--- src/rtl/decade_count_ctrl.sv ---
// Sequencing controller for the 4-bit decade counter datapath: button edge
// detection, START/PAUSE/DONE sequencing and prescaled count-enable generation.
module decade_count_ctrl #(
  parameter int PRESCALE  = 4,
  parameter int MAX_DIGIT = 9
) (
  input  logic       clk,
  input  logic       reset,
  input  logic       btn_start,
  input  logic       btn_stop,
  input  logic       btn_clear,
  input  logic [3:0] target,
  input  logic [3:0] cnt_value,
  output logic       cnt_en,
  output logic       cnt_clr,
  output logic       running,
  output logic       done,
  output logic       wrap_pulse
);

  localparam int              PW         = (PRESCALE > 1) ? $clog2(PRESCALE) : 1;
  localparam logic [PW-1:0]   PRESC_LAST = PW'(PRESCALE - 1);
  localparam logic [3:0]      MAX_VAL    = 4'(MAX_DIGIT);

  typedef enum logic [1:0] {
    IDLE  = 2'd0,
    RUN   = 2'd1,
    PAUSE = 2'd2,
    DONE  = 2'd3
  } state_t;

  state_t        state;
  logic [PW-1:0] presc;

  // Per-button pipeline, bit order {clear, stop, start}: s1/s2 resynchronise the
  // raw level, s3 is the one-cycle delay that turns a rising edge into an event.
  logic [2:0] btn;
  logic [2:0] s1, s2, s3;
  logic [2:0] evt;
  logic       evt_start, evt_stop, evt_clear;

  assign btn = {btn_clear, btn_stop, btn_start};

  // NOTE: all sequential state uses non-blocking assignments so every flop
  // samples the pre-edge value of its neighbours (s1->s2->s3 stays a pipeline).
  always_ff @(posedge clk) begin
    if (reset) begin
      s1 <= '0;
      s2 <= '0;
      s3 <= '0;
    end else begin
      s1 <= btn;
      s2 <= s1;
      s3 <= s2;
    end
  end

  assign evt       = s2 & ~s3;
  assign evt_start = evt[0];
  assign evt_stop  = evt[1];
  assign evt_clear = evt[2];

  logic tick;
  logic hit;

  assign tick       = (state == RUN) && (presc == PRESC_LAST);
  assign hit        = (cnt_value == target);
  assign cnt_en     = tick & ~hit & ~cnt_clr;
  assign wrap_pulse = cnt_en & (cnt_value == MAX_VAL);
  assign running    = (state == RUN);
  assign done       = (state == DONE);

  always_ff @(posedge clk) begin
    if (reset) begin
      state   <= IDLE;
      presc   <= '0;
      cnt_clr <= 1'b0;
    end else begin
      cnt_clr <= 1'b0;
      if (evt_clear) begin
        state   <= IDLE;
        presc   <= '0;
        cnt_clr <= 1'b1;
      end else begin
        unique case (state)
          IDLE: begin
            if (evt_start) begin
              state <= RUN;
              presc <= '0;
            end
          end
          RUN: begin
            if (evt_stop) begin
              state <= PAUSE;
            end else if (tick && hit) begin
              // Halt before the increment so the datapath keeps showing target.
              state <= DONE;
            end else if (presc == PRESC_LAST) begin
              presc <= '0;
            end else begin
              presc <= presc + PW'(1);
            end
          end
          PAUSE: begin
            if (evt_start) state <= RUN;
          end
          DONE: begin
            if (evt_start) begin
              state   <= RUN;
              presc   <= '0;
              cnt_clr <= 1'b1;
            end
          end
          default: state <= IDLE;
        endcase
      end
    end
  end

endmodule

--- config.mk ---
export PLATFORM = asap7
export DESIGN_NAME = decade_count_ctrl
export DESIGN_NICKNAME = d
export VERILOG_FILES = /design/src/rtl/decade_count_ctrl.sv
export SDC_FILE = /design/constraint.sdc
export NUM_CORES = 1
export LEC_CHECK = 0
export BUFFER_PORTS_ARGS = -buffer_cell BUFx2_ASAP7_75t_R
export CORE_MARGIN = 1
export CORE_UTILIZATION = 51
export CORNER = TC
export DETAILED_ROUTE_END_ITERATION = 16
export GPL_ROUTABILITY_DRIVEN = 0
export PLACE_DENSITY = 0.8
export SYNTH_ARGS = -nofsm -noshare
export SYNTH_HDL_FRONTEND = slang
export SYNTH_SLANG_ARGS = --single-unit
--- constraint.sdc ---
# times in ps, capacitances in fF
create_clock -name clk -period 230 [get_ports clk]
set_input_delay 11.5 -clock clk [delete_from_list [all_inputs] [get_ports clk]]
set_output_delay 11.5 -clock clk [all_outputs]
set_load 2 [all_outputs]
==> summary.md, run 1 <==
| Metric | Value |
|---|---|
| Depth of the most critical reg-to-reg path | `6` |
| Die height | `6.172 um` |
| 1st-iter DRT viols | `11` |
| Largest net degree at the start of global routing | `9` |
| CTS tree | `done` |
| Grt M2 use | `8.908%` |
| Inserted Diodes | `0` |
| First-pass GRT wire length | `233 um` |
| Clock insertion delay at the later pin of the skew report | `42 ps` |
| Sequential share of the synthesized area | `between 40% and 50%` |
| Root Driver | `BUFx2` |
| Worst vdd ir | `3.344 mV` |
| Hold Fails Final Rpt | `0` |
| Number of max-cap violations | `0` |
| Placeable Area | `16.62 um2` |
| Hold Path Sink | `s3[1]$_SDFF_PP0_` |
| Total Nets Final | `110` |
| Status | `finished, violations left` |
| Worst Path Required | `219 ps` |
| Leading cell type in the layout, fill and taps excluded | `BUFx2` |
| Initial cell density of the core | `53.42%` |
| Failing checks | `negative setup slack` |
| Fin worst setup slack | `-2.194 ps` |
| Hold Crit Class | `in -> reg` |
| Leakage | `0.01073 uW` |
| Tmin final | `232.2 ps` |
| Remaining Overflow, GRT | `0` |
| Kind of critical path | `reg -> out` |
| Worst Max-Slew Pin Slew | `43.17 ps` |
| M3 Usage GRT | `10.62%` |
| Post-place setup slack | `~28 ps` |
| Syn Area/Cell | `0.1366 um2` |
| Setup TNS Final | `-2.194 ps` |
| Critical Path AT | `between 200 and 250 ps` |
| Hold wc startpoint | `reset` |
| Slew HR | `86.51%` |
| Register area | `4.082 um2` |
| Number of H-tree levels | `1` |
| Via count | `610` |
| Post-route cell area | `about 12 um2` |
| Worst-path clk slew | `26 ps` |
| Final period utilization | `101.0%` |
| Most frequent cells in the layout | `26 x BUFx2, 14 x DFFHQNx1, 9 x INVx1, 9 x NOR2x1, 8 x AND2x2` |
| Final Skew | `2.709 ps` |
| CTS max path bufs | `2` |
| Inserted Clock Buffers | `3` |
| Antenna Nets Post-Route | `0` |
| Tot GR Track Use | `around 5.3%` |
| Setup violators final | `1` |
| Unrepaired setup endpoints after global routing | `true` |
| Synth Register Bits | `14` |
| Global route hottest layer | `M3` |
| # clock sinks | `14` |
| Chip Width | `approximately 6 um` |
| Critical Path Fanout Max | `2` |
| Synth Cell Area | `8.879 um2` |
| Footprint of the multi-input gates | `4.287 um2` |
| Power density cells | `11560 mW/mm2` |
| Peak Freq | `approximately 4.3 GHz` |
| M4 usage | `2.693%` |
| DRT Wirelength | `147 um` |
| Ys Warns | `1` |
| Vias in the first global route | `617` |
| DRC | `0` |
| Area Overhead vs Synth | `36.78%` |
| Critical R2R Launch | `state[1]$_SDFFE_PP0P_` |
| Detail Placement HPWL | `113.1 um` |
| PortBufs | `17` |
| Hold depth | `3` |
| Startpoint Class | `flip-flop` |
| Final Core Density | `73.07%` |
| Setup crit end kind | `output pin` |
| Syn Inst Count | `65` |
| Top Ports | `18` |
| Row count | `15` |
| Placement Cell Area | `11.01 um2` |
| Share of cells above drive strength 1 | `53.13%` |
| WL per Instance | `1.167 um` |
| Number of iterations in the first detailed-routing pass | `3` |
| Fin. max-slew vios | `0` |
| Reg2reg setup slack | `between 20 and 30 ps` |
| Yosys cell types | `19` |
| DIE AREA | `38.09 um2` |
| Number of fill cells | `89` |
| Capture point of the worst reg-to-reg path | `presc[1]$_SDFFE_PP0P_` |
| Syn nets | `78` |
| DR vias/cell | `4.841` |
power breakdown:
group          internal [uW]  leakage, uW  switching [uW]
logic                   11.5      0.00727            8.46
clock network           21.3     0.000341            23.4
registers               74.1      0.00312            1.71
through the flow:
stage / std cells / total power (uW) / hold WS, ps
floorplan: 65 / 90.26 / 17.55
global placement: 112 / 95.95 / 34.17
detailed placement: 112 / 96.21 / 34.35
CTS: 122 / 140.1 / 0.7987
global route: 126 / 144.4 / 4.931
finish: 126 / 140.4 / 4.913
repair_timing:
item                                    4_1_cts  5_1_grt
setup buffers                                 2        1
hold buffers                                  4        3
endpoints found under the setup margin        1        1
resized for setup                             2        0
endpoints found under the hold margin         9        3
pin swaps                                     2        1
state kept, by name (all words and copies together) (netlist names):
name	count
s3	3
s2	3
presc	2
cnt_clr	1
state	2
s1	3
metal layers:
metal  wire [um]  vias to the layer above
M7             0                        -
M6             0                        0
M5            12                        0
M4            10                       19
M3            77                       27
M2            47                      298
M1             -                      266
worst max-delay path, stage by stage (launching register included):
cell and delay [ps]:
DFFHQNx1 62, INVx2 15, NOR2x2 12, AND4x2 36
AND4x2 33, BUFx3 19
synthesized netlist by cell type, drive strengths merged:
library cell | instances | area, um2
AO21 | 2 | 0.1750
DFFHQN | 14 | 4.082
AND4 | 5 | 0.5395
MAJ | 1 | 0.1312
AO32 | 1 | 0.1166
NOR2 | 10 | 0.9331
INV | 10 | 0.4374
AND3 | 1 | 0.08748
AOI21 | 2 | 0.2333
BUF | 1 | 0.07290
OR3 | 1 | 0.08748
NAND2 | 1 | 0.08748
XNOR2 | 4 | 0.6707
OA31 | 1 | 0.2187
OA21 | 3 | 0.3062
AND2 | 8 | 0.6998
logic make-up after synthesis:
kind of cell | count (synthesis) | synth area share, %
adder cells (fa/ha/maj) | 1 | 1.478
AND/OR/NAND/NOR | 26 | 27.42
AO/OA/AOI/OAI | 9 | 11.82
buffers and inverters | 11 | 5.747
XOR/XNOR | 4 | 7.553
flip-flops | 14 | 45.98
area by class of cell:
type | count | area share (%)
Clock buffer | 4 | 2.761
Multi-Input combinational cell | 40 | 35.29
Timing Repair Buffer | 28 | 17.41
Sequential cell | 14 | 33.61
Inverter | 10 | 3.722
Tap cell | 30 | 7.203
how the worst max path moves through the flow:
stage / start / to / slack [ps] / depth (start not counted)
floorplan: state[0]$_SDFFE_PP0P_ / presc[1]$_SDFFE_PP0P_ / 30 / 4
global placement: state[1]$_SDFFE_PP0P_ / wrap_pulse / 30 / 5
detailed placement: state[1]$_SDFFE_PP0P_ / wrap_pulse / 28 / 5
CTS: state[1]$_SDFFE_PP0P_ / wrap_pulse / -3 / 5
global route: state[1]$_SDFFE_PP0P_ / wrap_pulse / -10 / 5
finish: state[1]$_SDFFE_PP0P_ / wrap_pulse / -2 / 5
No activity file was read; power rests on OpenSTA's default activity.
==> run 2, diff against run 1 <==
--- a/config.mk
+++ b/config.mk
@@ -7,11 +7,11 @@
 export LEC_CHECK = 0
 export BUFFER_PORTS_ARGS = -buffer_cell BUFx2_ASAP7_75t_R
 export CORE_MARGIN = 1
-export CORE_UTILIZATION = 51
+export CORE_UTILIZATION = 55
 export CORNER = TC
 export DETAILED_ROUTE_END_ITERATION = 16
 export GPL_ROUTABILITY_DRIVEN = 0
-export PLACE_DENSITY = 0.8
+export PLACE_DENSITY = 0.85
 export SYNTH_ARGS = -nofsm -noshare
 export SYNTH_HDL_FRONTEND = slang
 export SYNTH_SLANG_ARGS = --single-unit
==> constraint.sdc (replaced) <==
# times in ps, capacitances in fF
create_clock -name clk -period 280 [get_ports clk]
set_input_delay 14 -clock clk [delete_from_list [all_inputs] [get_ports clk]]
set_output_delay 14 -clock clk [all_outputs]
set_load 2 [all_outputs]
==> run 2 against run 1 <==
The flow now finishes without violations. Non-clock buffer count is 7 lower. Via count increased by 1.3%. Wire length down 6.1%. Global-route usage hardly changed. Combinational power down 25%. Highest routed layer unchanged.
==> summary.md, run 2 (synthesized netlist as in run 1, its figures left out) <==
| Metric | Value |
|---|---|
| DR vias/cell | `5.282` |
| Number of max-cap violations | `0` |
| M4 wire length | `around 15 um` |
| WL per Instance | `roughly 1.2 um` |
| Chip Width | `6.017 um` |
| Critical Path AT | `244 ps` |
| DRT Wirelength | `about 140 um` |
| Vias in the first global route | `between 600 and 700` |
| Slew HR | `81.12%` |
| Row count | `14` |
| Footprint of the multi-input gates | `4.287 um2` |
| Worst vdd ir | `around 2.8 mV` |
| Reg2reg setup slack | `about 78 ps` |
| Root Driver | `BUFx2` |
| Post-route cell area | `11.49 um2` |
| CTS resizes | `0` |
| Worst-path clk slew | `27 ps` |
| Hold wc startpoint | `btn_stop` |
| Antenna Nets Post-Route | `0` |
| Number of iterations in the first detailed-routing pass | `2` |
| Area Overhead vs Synth | `29.40%` |
| DRC | `0` |
| Capture point of the worst reg-to-reg path | `presc[1]$_SDFFE_PP0P_` |
| Share of cells above drive strength 1 | `48.31%` |
| CTS max path bufs | `2` |
| Number of fill cells | `75` |
| Tot GR Track Use | `under 10%` |
| Regs by FF count | `s1 x3, s2 x3, s3 x3` |
| Hold Path Sink | `s1[1]$_SDFF_PP0_` |
| Most frequent cells in the layout | `24 x BUFx2, 14 x DFFHQNx1, 10 x INVx1, 9 x NOR2x1, 8 x AND2x2` |
| Top Ports | `18` |
| Final cell count without fillers | `117` |
| Clock insertion delay at the later pin of the skew report | `~43 ps` |
| Hold Fails Final Rpt | `0` |
| Inserted Diodes | `0` |
| Power density cells | `about 10000 mW/mm2` |
| Placement Cell Area | `10.86 um2` |
| Final Skew | `approximately 3 ps` |
| Total Nets Final | `a little over 100` |
| WL M3 | `67 um` |
| Tmin final | `257.9 ps` |
| PortBufs | `17` |
| Peak Freq | `slightly below 4 GHz` |
| First-pass GRT wire length | `222 um` |
| Remaining Overflow, GRT | `0` |
| Detail Placement HPWL | `approximately 110 um` |
| M2 wire length | `around 45 um` |
| Critical Path Fanout Max | `7` |
| Leading cell type in the layout, fill and taps excluded | `BUFx2` |
| Hold depth | `3` |
| Status | `complete, no violations` |
| Setup violators final | `0` |
| Critical R2R Launch | `state[0]$_SDFFE_PP0P_` |
| Unrepaired setup endpoints after global routing | `false` |
| DIE AREA | `between 30 and 40 um2` |
| Leakage | `0.009663 uW` |
| Worst Path Required | `266 ps` |
| Via count | `618` |
| Overall power | `114.5 uW` |
| Worst Max-Slew Pin Slew | `60.42 ps` |
| Number of H-tree levels | `1` |
| Placeable Area | `14.90 um2` |
| Post-cts hold buffer count | `4` |
| CTS tree | `done` |
| Die height | `6.017 um` |
| Hold Crit Class | `in -> reg` |
| Startpoint Class | `flip-flop` |
| Inserted Clock Buffers | `3` |
| Fin. max-slew vios | `0` |
| 1st-iter DRT viols | `4` |
| Setup crit end kind | `output pin` |
| Final period utilization | `between 90 and 100%` |
| Initial cell density of the core | `59.59%` |
| Inst Count DP | `109` |
| Setup TNS Final | `0 ps` |
| Kind of critical path | `reg -> out` |
| # clock sinks | `14` |
| Largest net degree at the start of global routing | `9` |
| Post-CTS Setup Repair Bufs | `0` |
| Depth of the most critical reg-to-reg path | `4` |
| Register area | `approximately 4.1 um2` |
==> run 2: changes by cell type in the layout (fill, tap and decap cells not counted), sizes merged <==
cell,delta
BUF,-7
==> run 2: critical path, stage by stage, from the launching register on <==
cell and delay, ps:
DFFHQNx1 77, NOR2x2 27, AND4x2 40, AND4x2 35, BUFx2 22
==> run 2: how the worst max path moves through the flow <==
stage	slack (ps)	startpoint	cells past startpoint	end
3_3_place_gp	75	state[0]$_SDFFE_PP0P_	4	wrap_pulse
4_1_cts	22	state[0]$_SDFFE_PP0P_	4	wrap_pulse
2_1_floorplan	80	state[0]$_SDFFE_PP0P_	4	presc[1]$_SDFFE_PP0P_
3_5_place_dp	74	state[0]$_SDFFE_PP0P_	4	wrap_pulse
5_1_grt	16	state[1]$_SDFFE_PP0P_	5	wrap_pulse
6_report	22	state[0]$_SDFFE_PP0P_	4	wrap_pulse
==> run 2: layout make-up <==
cell class	count	area share (%)
well taps	28	7.107
multi-input cells	40	37.31
clock buffers	4	2.919
flip-flops and latches	14	35.53
inverters	10	3.807
repair buffers	21	13.32
==> run 2: routing by layer <==
layer,share of wire [%],track usage [%]
M2,33,7.889
M3,49,10.51
M4,11,3.981
M5,7.2,3.722
M6,0,0
M7,0,0
==> run 2: report_power, final <==
| part | internal [uW] | total [uW] | leakage [uW] | switching [uW] |
|---|---|---|---|---|
| clock | 17.5 | 37.2 | 0.000341 | 19.6 |
| combinational | 8.33 | 14.9 | 0.00620 | 6.54 |
| sequential | 60.8 | 62.4 | 0.00312 | 1.59 |
| total | 86.7 | 114 | 0.00966 | 27.8 |
==> run 2: through the flow <==
step           worst slack [ps]  hold WS [ps]  utilization, %
2_1_floorplan             80.05         20.05               -
3_3_place_gp              74.94         36.70           72.90
3_5_place_dp              73.88         37.06           72.90
4_1_cts                   22.41         3.224           77.10
5_1_grt                   15.98         1.972           77.10
6_report                  22.11         3.750           77.10
==> run 3, diff against run 2 <==
--- a/config.mk
+++ b/config.mk
@@ -7,11 +7,11 @@
 export LEC_CHECK = 0
 export BUFFER_PORTS_ARGS = -buffer_cell BUFx2_ASAP7_75t_R
 export CORE_MARGIN = 1
-export CORE_UTILIZATION = 55
+export CORE_UTILIZATION = 46
 export CORNER = TC
 export DETAILED_ROUTE_END_ITERATION = 16
 export GPL_ROUTABILITY_DRIVEN = 0
-export PLACE_DENSITY = 0.85
+export PLACE_DENSITY = 0.76
 export SYNTH_ARGS = -nofsm -noshare
 export SYNTH_HDL_FRONTEND = slang
 export SYNTH_SLANG_ARGS = --single-unit
==> constraint.sdc (replaced) <==
# times in ps, capacitances in fF
create_clock -name clk -period 207 [get_ports clk]
set_input_delay 10.35 -clock clk [delete_from_list [all_inputs] [get_ports clk]]
set_output_delay 10.35 -clock clk [all_outputs]
set_load 2 [all_outputs]
==> run 3 against run 2 <==
The run now ends with negative setup slack unresolved. Sequential share of layout area decreased by 2.4 points. Highest routed layer unchanged. Die area increased by 13%. Count of clock-buffer cells in the layout unchanged. Largest cell class unchanged. Clock power increased by 33%. Register-to-register slack got worse by 74 ps. Wire length increased by 8.0%.
==> summary.md, run 3 (synthesized netlist as in run 1, its figures left out) <==
| Metric | Value |
|---|---|
| Status | `finished, violations left` |
| Failing checks | `negative setup slack` |
| Leading cell type in the layout, fill and taps excluded | `BUFx2` |
| Regs by FF count | `s1 x3, s2 x3, s3 x3` |
| Post-place setup slack | `5.519 ps` |
| Inst Count DP | `112` |
| # clock sinks | `14` |
| Worst setup startpoint | `state[1]$_SDFFE_PP0P_` |
| Reg2reg setup slack | `4 ps` |
| Leakage | `between 0.01 and 0.015 uW` |
| Chip Width | `6.393 um` |
| Critical R2R Launch | `state[1]$_SDFFE_PP0P_` |
| DRT Wirelength | `149 um` |
| Final cell count without fillers | `128` |
| DIE AREA | `roughly 40 um2` |
| Startpoint Class | `flip-flop` |
| Placeable Area | `17.50 um2` |
| Remaining Overflow, GRT | `0` |
| Tmin final | `230.0 ps` |
| Total Nets Final | `between 100 and 150` |
| Largest net degree at the start of global routing | `9` |
| CP most frequent cell | `AND4x2` |
| Setup crit end kind | `output pin` |
| Clock insertion delay at the later pin of the skew report | `42 ps` |
| WL per Instance | `~1.2 um` |
| 1st-iter DRT viols | `13` |
| First-pass GRT wire length | `239 um` |
| Share of cells above drive strength 1 | `55.10%` |
| DRC | `0` |
| CTS tree | `done` |
| CTS max path bufs | `2` |
| Inserted Clock Buffers | `3` |
| Area Overhead vs Synth | `38.92%` |
| M4 wire length | `approximately 10 um` |
| Via count | `634` |
| Hold wc startpoint | `reset` |
| Number of H-tree levels | `1` |
| Hold Crit Class | `in -> reg` |
| Slowest stage cell on the critical path | `DFFHQNx1` |
| Initial cell density of the core | `between 50% and 60%` |
| Top Ports | `18` |
| PortBufs | `17` |
| Antenna Nets Post-Route | `0` |
| Max incr delay on CP | `61 ps` |
| M2 wire length | `58 um` |
| Power density cells | `12680 mW/mm2` |
| Slew HR | `86.66%` |
| Unrepaired setup endpoints after global routing | `true` |
| Critical Path AT | `220 ps` |
| Worst Max-Slew Pin Slew | `42.69 ps` |
| Final Skew | `2.847 ps` |
| Buf/Inv on CP | `2` |
| Hold Fails Final Rpt | `0` |
| Peak Freq | `4.348 GHz` |
| Critical Path Fanout Max | `2` |
| Row count | `15` |
| Number of fill cells | `85` |
| Worst vdd ir | `4.306 mV` |
| Die height | `6.393 um` |
| WL M3 | `68 um` |
| Inserted Diodes | `0` |
| Kind of critical path | `reg -> out` |
| Fin. max-slew vios | `0` |
| Critical path's top delay family | `simple AND/OR/NAND/NOR gates` |
| Crit path cell chain | `INVx2 > NOR2x2 > AND4x2 > AND4x2 > BUFx3` |
| Number of max-cap violations | `0` |
| Setup violators final | `1` |
| DR vias/cell | `4.953` |
| Worst Path Required | `between 150 and 200 ps` |
| Root Driver | `BUFx2` |
| Fin worst setup slack | `-23.02 ps` |
| Tot GR Track Use | `approximately 4.8%` |
| Vias in the first global route | `~620` |
| Number of iterations in the first detailed-routing pass | `2` |
| Final period utilization | `111.1%` |
| Detail Placement HPWL | `106.4 um` |
| Worst-path clk slew | `between 20 and 30 ps` |
| Setup TNS Final | `-23.02 ps` |
| Overall power | `156.4 uW` |
| Most frequent cells in the layout | `26 x BUFx2, 14 x DFFHQNx1, 9 x INVx1, 9 x NOR2x1, 8 x AND2x2` |
-- run 3: cell count changes in the layout (fill, tap and decap cells not counted), sizes merged --
cell | previous run | this run
BUF | 25 | 34
-- run 3: through the flow --
stage / utilization (%) / cell area [um2] / hold WS, ps
2_1_floorplan: - / 8.879 / 16.40
3_3_place_gp: 62.92 / 11.01 / 32.98
3_5_place_dp: 62.92 / 11.01 / 33.18
4_1_cts: 69.00 / 12.07 / 0.6708
5_1_grt: 70.50 / 12.33 / 1.782
6_report: 70.50 / 12.33 / 3.539
-- run 3: path summary, 6_finish.rpt --
check / end / depth (start not counted)
setup reg to reg: presc[1]$_SDFFE_PP0P_ / 6
hold reg to reg: s2[2]$_SDFF_PP0_ / 1
setup / recovery: wrap_pulse / 5
hold / removal: s3[1]$_SDFF_PP0_ / 3
-- run 3: layer usage --
metal,part of all wire [%],GRT usage [%]
M2,39,8.915
M3,46,8.468
M4,6.7,3.061
M5,8.1,3.441
M6,0,0
M7,0,0
-- run 3: tightest hold or removal path: stages --
cell	delay (ps)
BUFx2	13
BUFx2	26
NOR2x1	12
-- run 3: layout make-up --
| class | instances | area [um2] | share of cell area (%) |
|---|---|---|---|
| well taps | 30 | 0.8748 | 7.092 |
| inverters | 10 | 0.4520 | 3.664 |
| multi-input cells | 40 | 4.301 | 34.87 |
| clock buffers | 4 | 0.3353 | 2.719 |
| flip-flops and latches | 14 | 4.082 | 33.10 |
| repair buffers | 30 | 2.289 | 18.56 |
-- run 3: what timing repair did --
| action | 4_1_cts | 5_1_grt |
|---|---|---|
| gates resized for setup | 2 | 1 |
| endpoints found under the hold margin | 9 | 1 |
| setup buffers | 3 | 2 |
| pin swaps | 2 | 0 |
| setup endpoints to repair | 2 | 3 |
| hold buffers | 6 | 1 |
-- run 3: report_power, final --
part	total (uW)	internal [uW]	switching [uW]
registers	84.1	82.3	1.82
clock network	49.5	23.7	25.8
logic	22.8	13.1	9.70
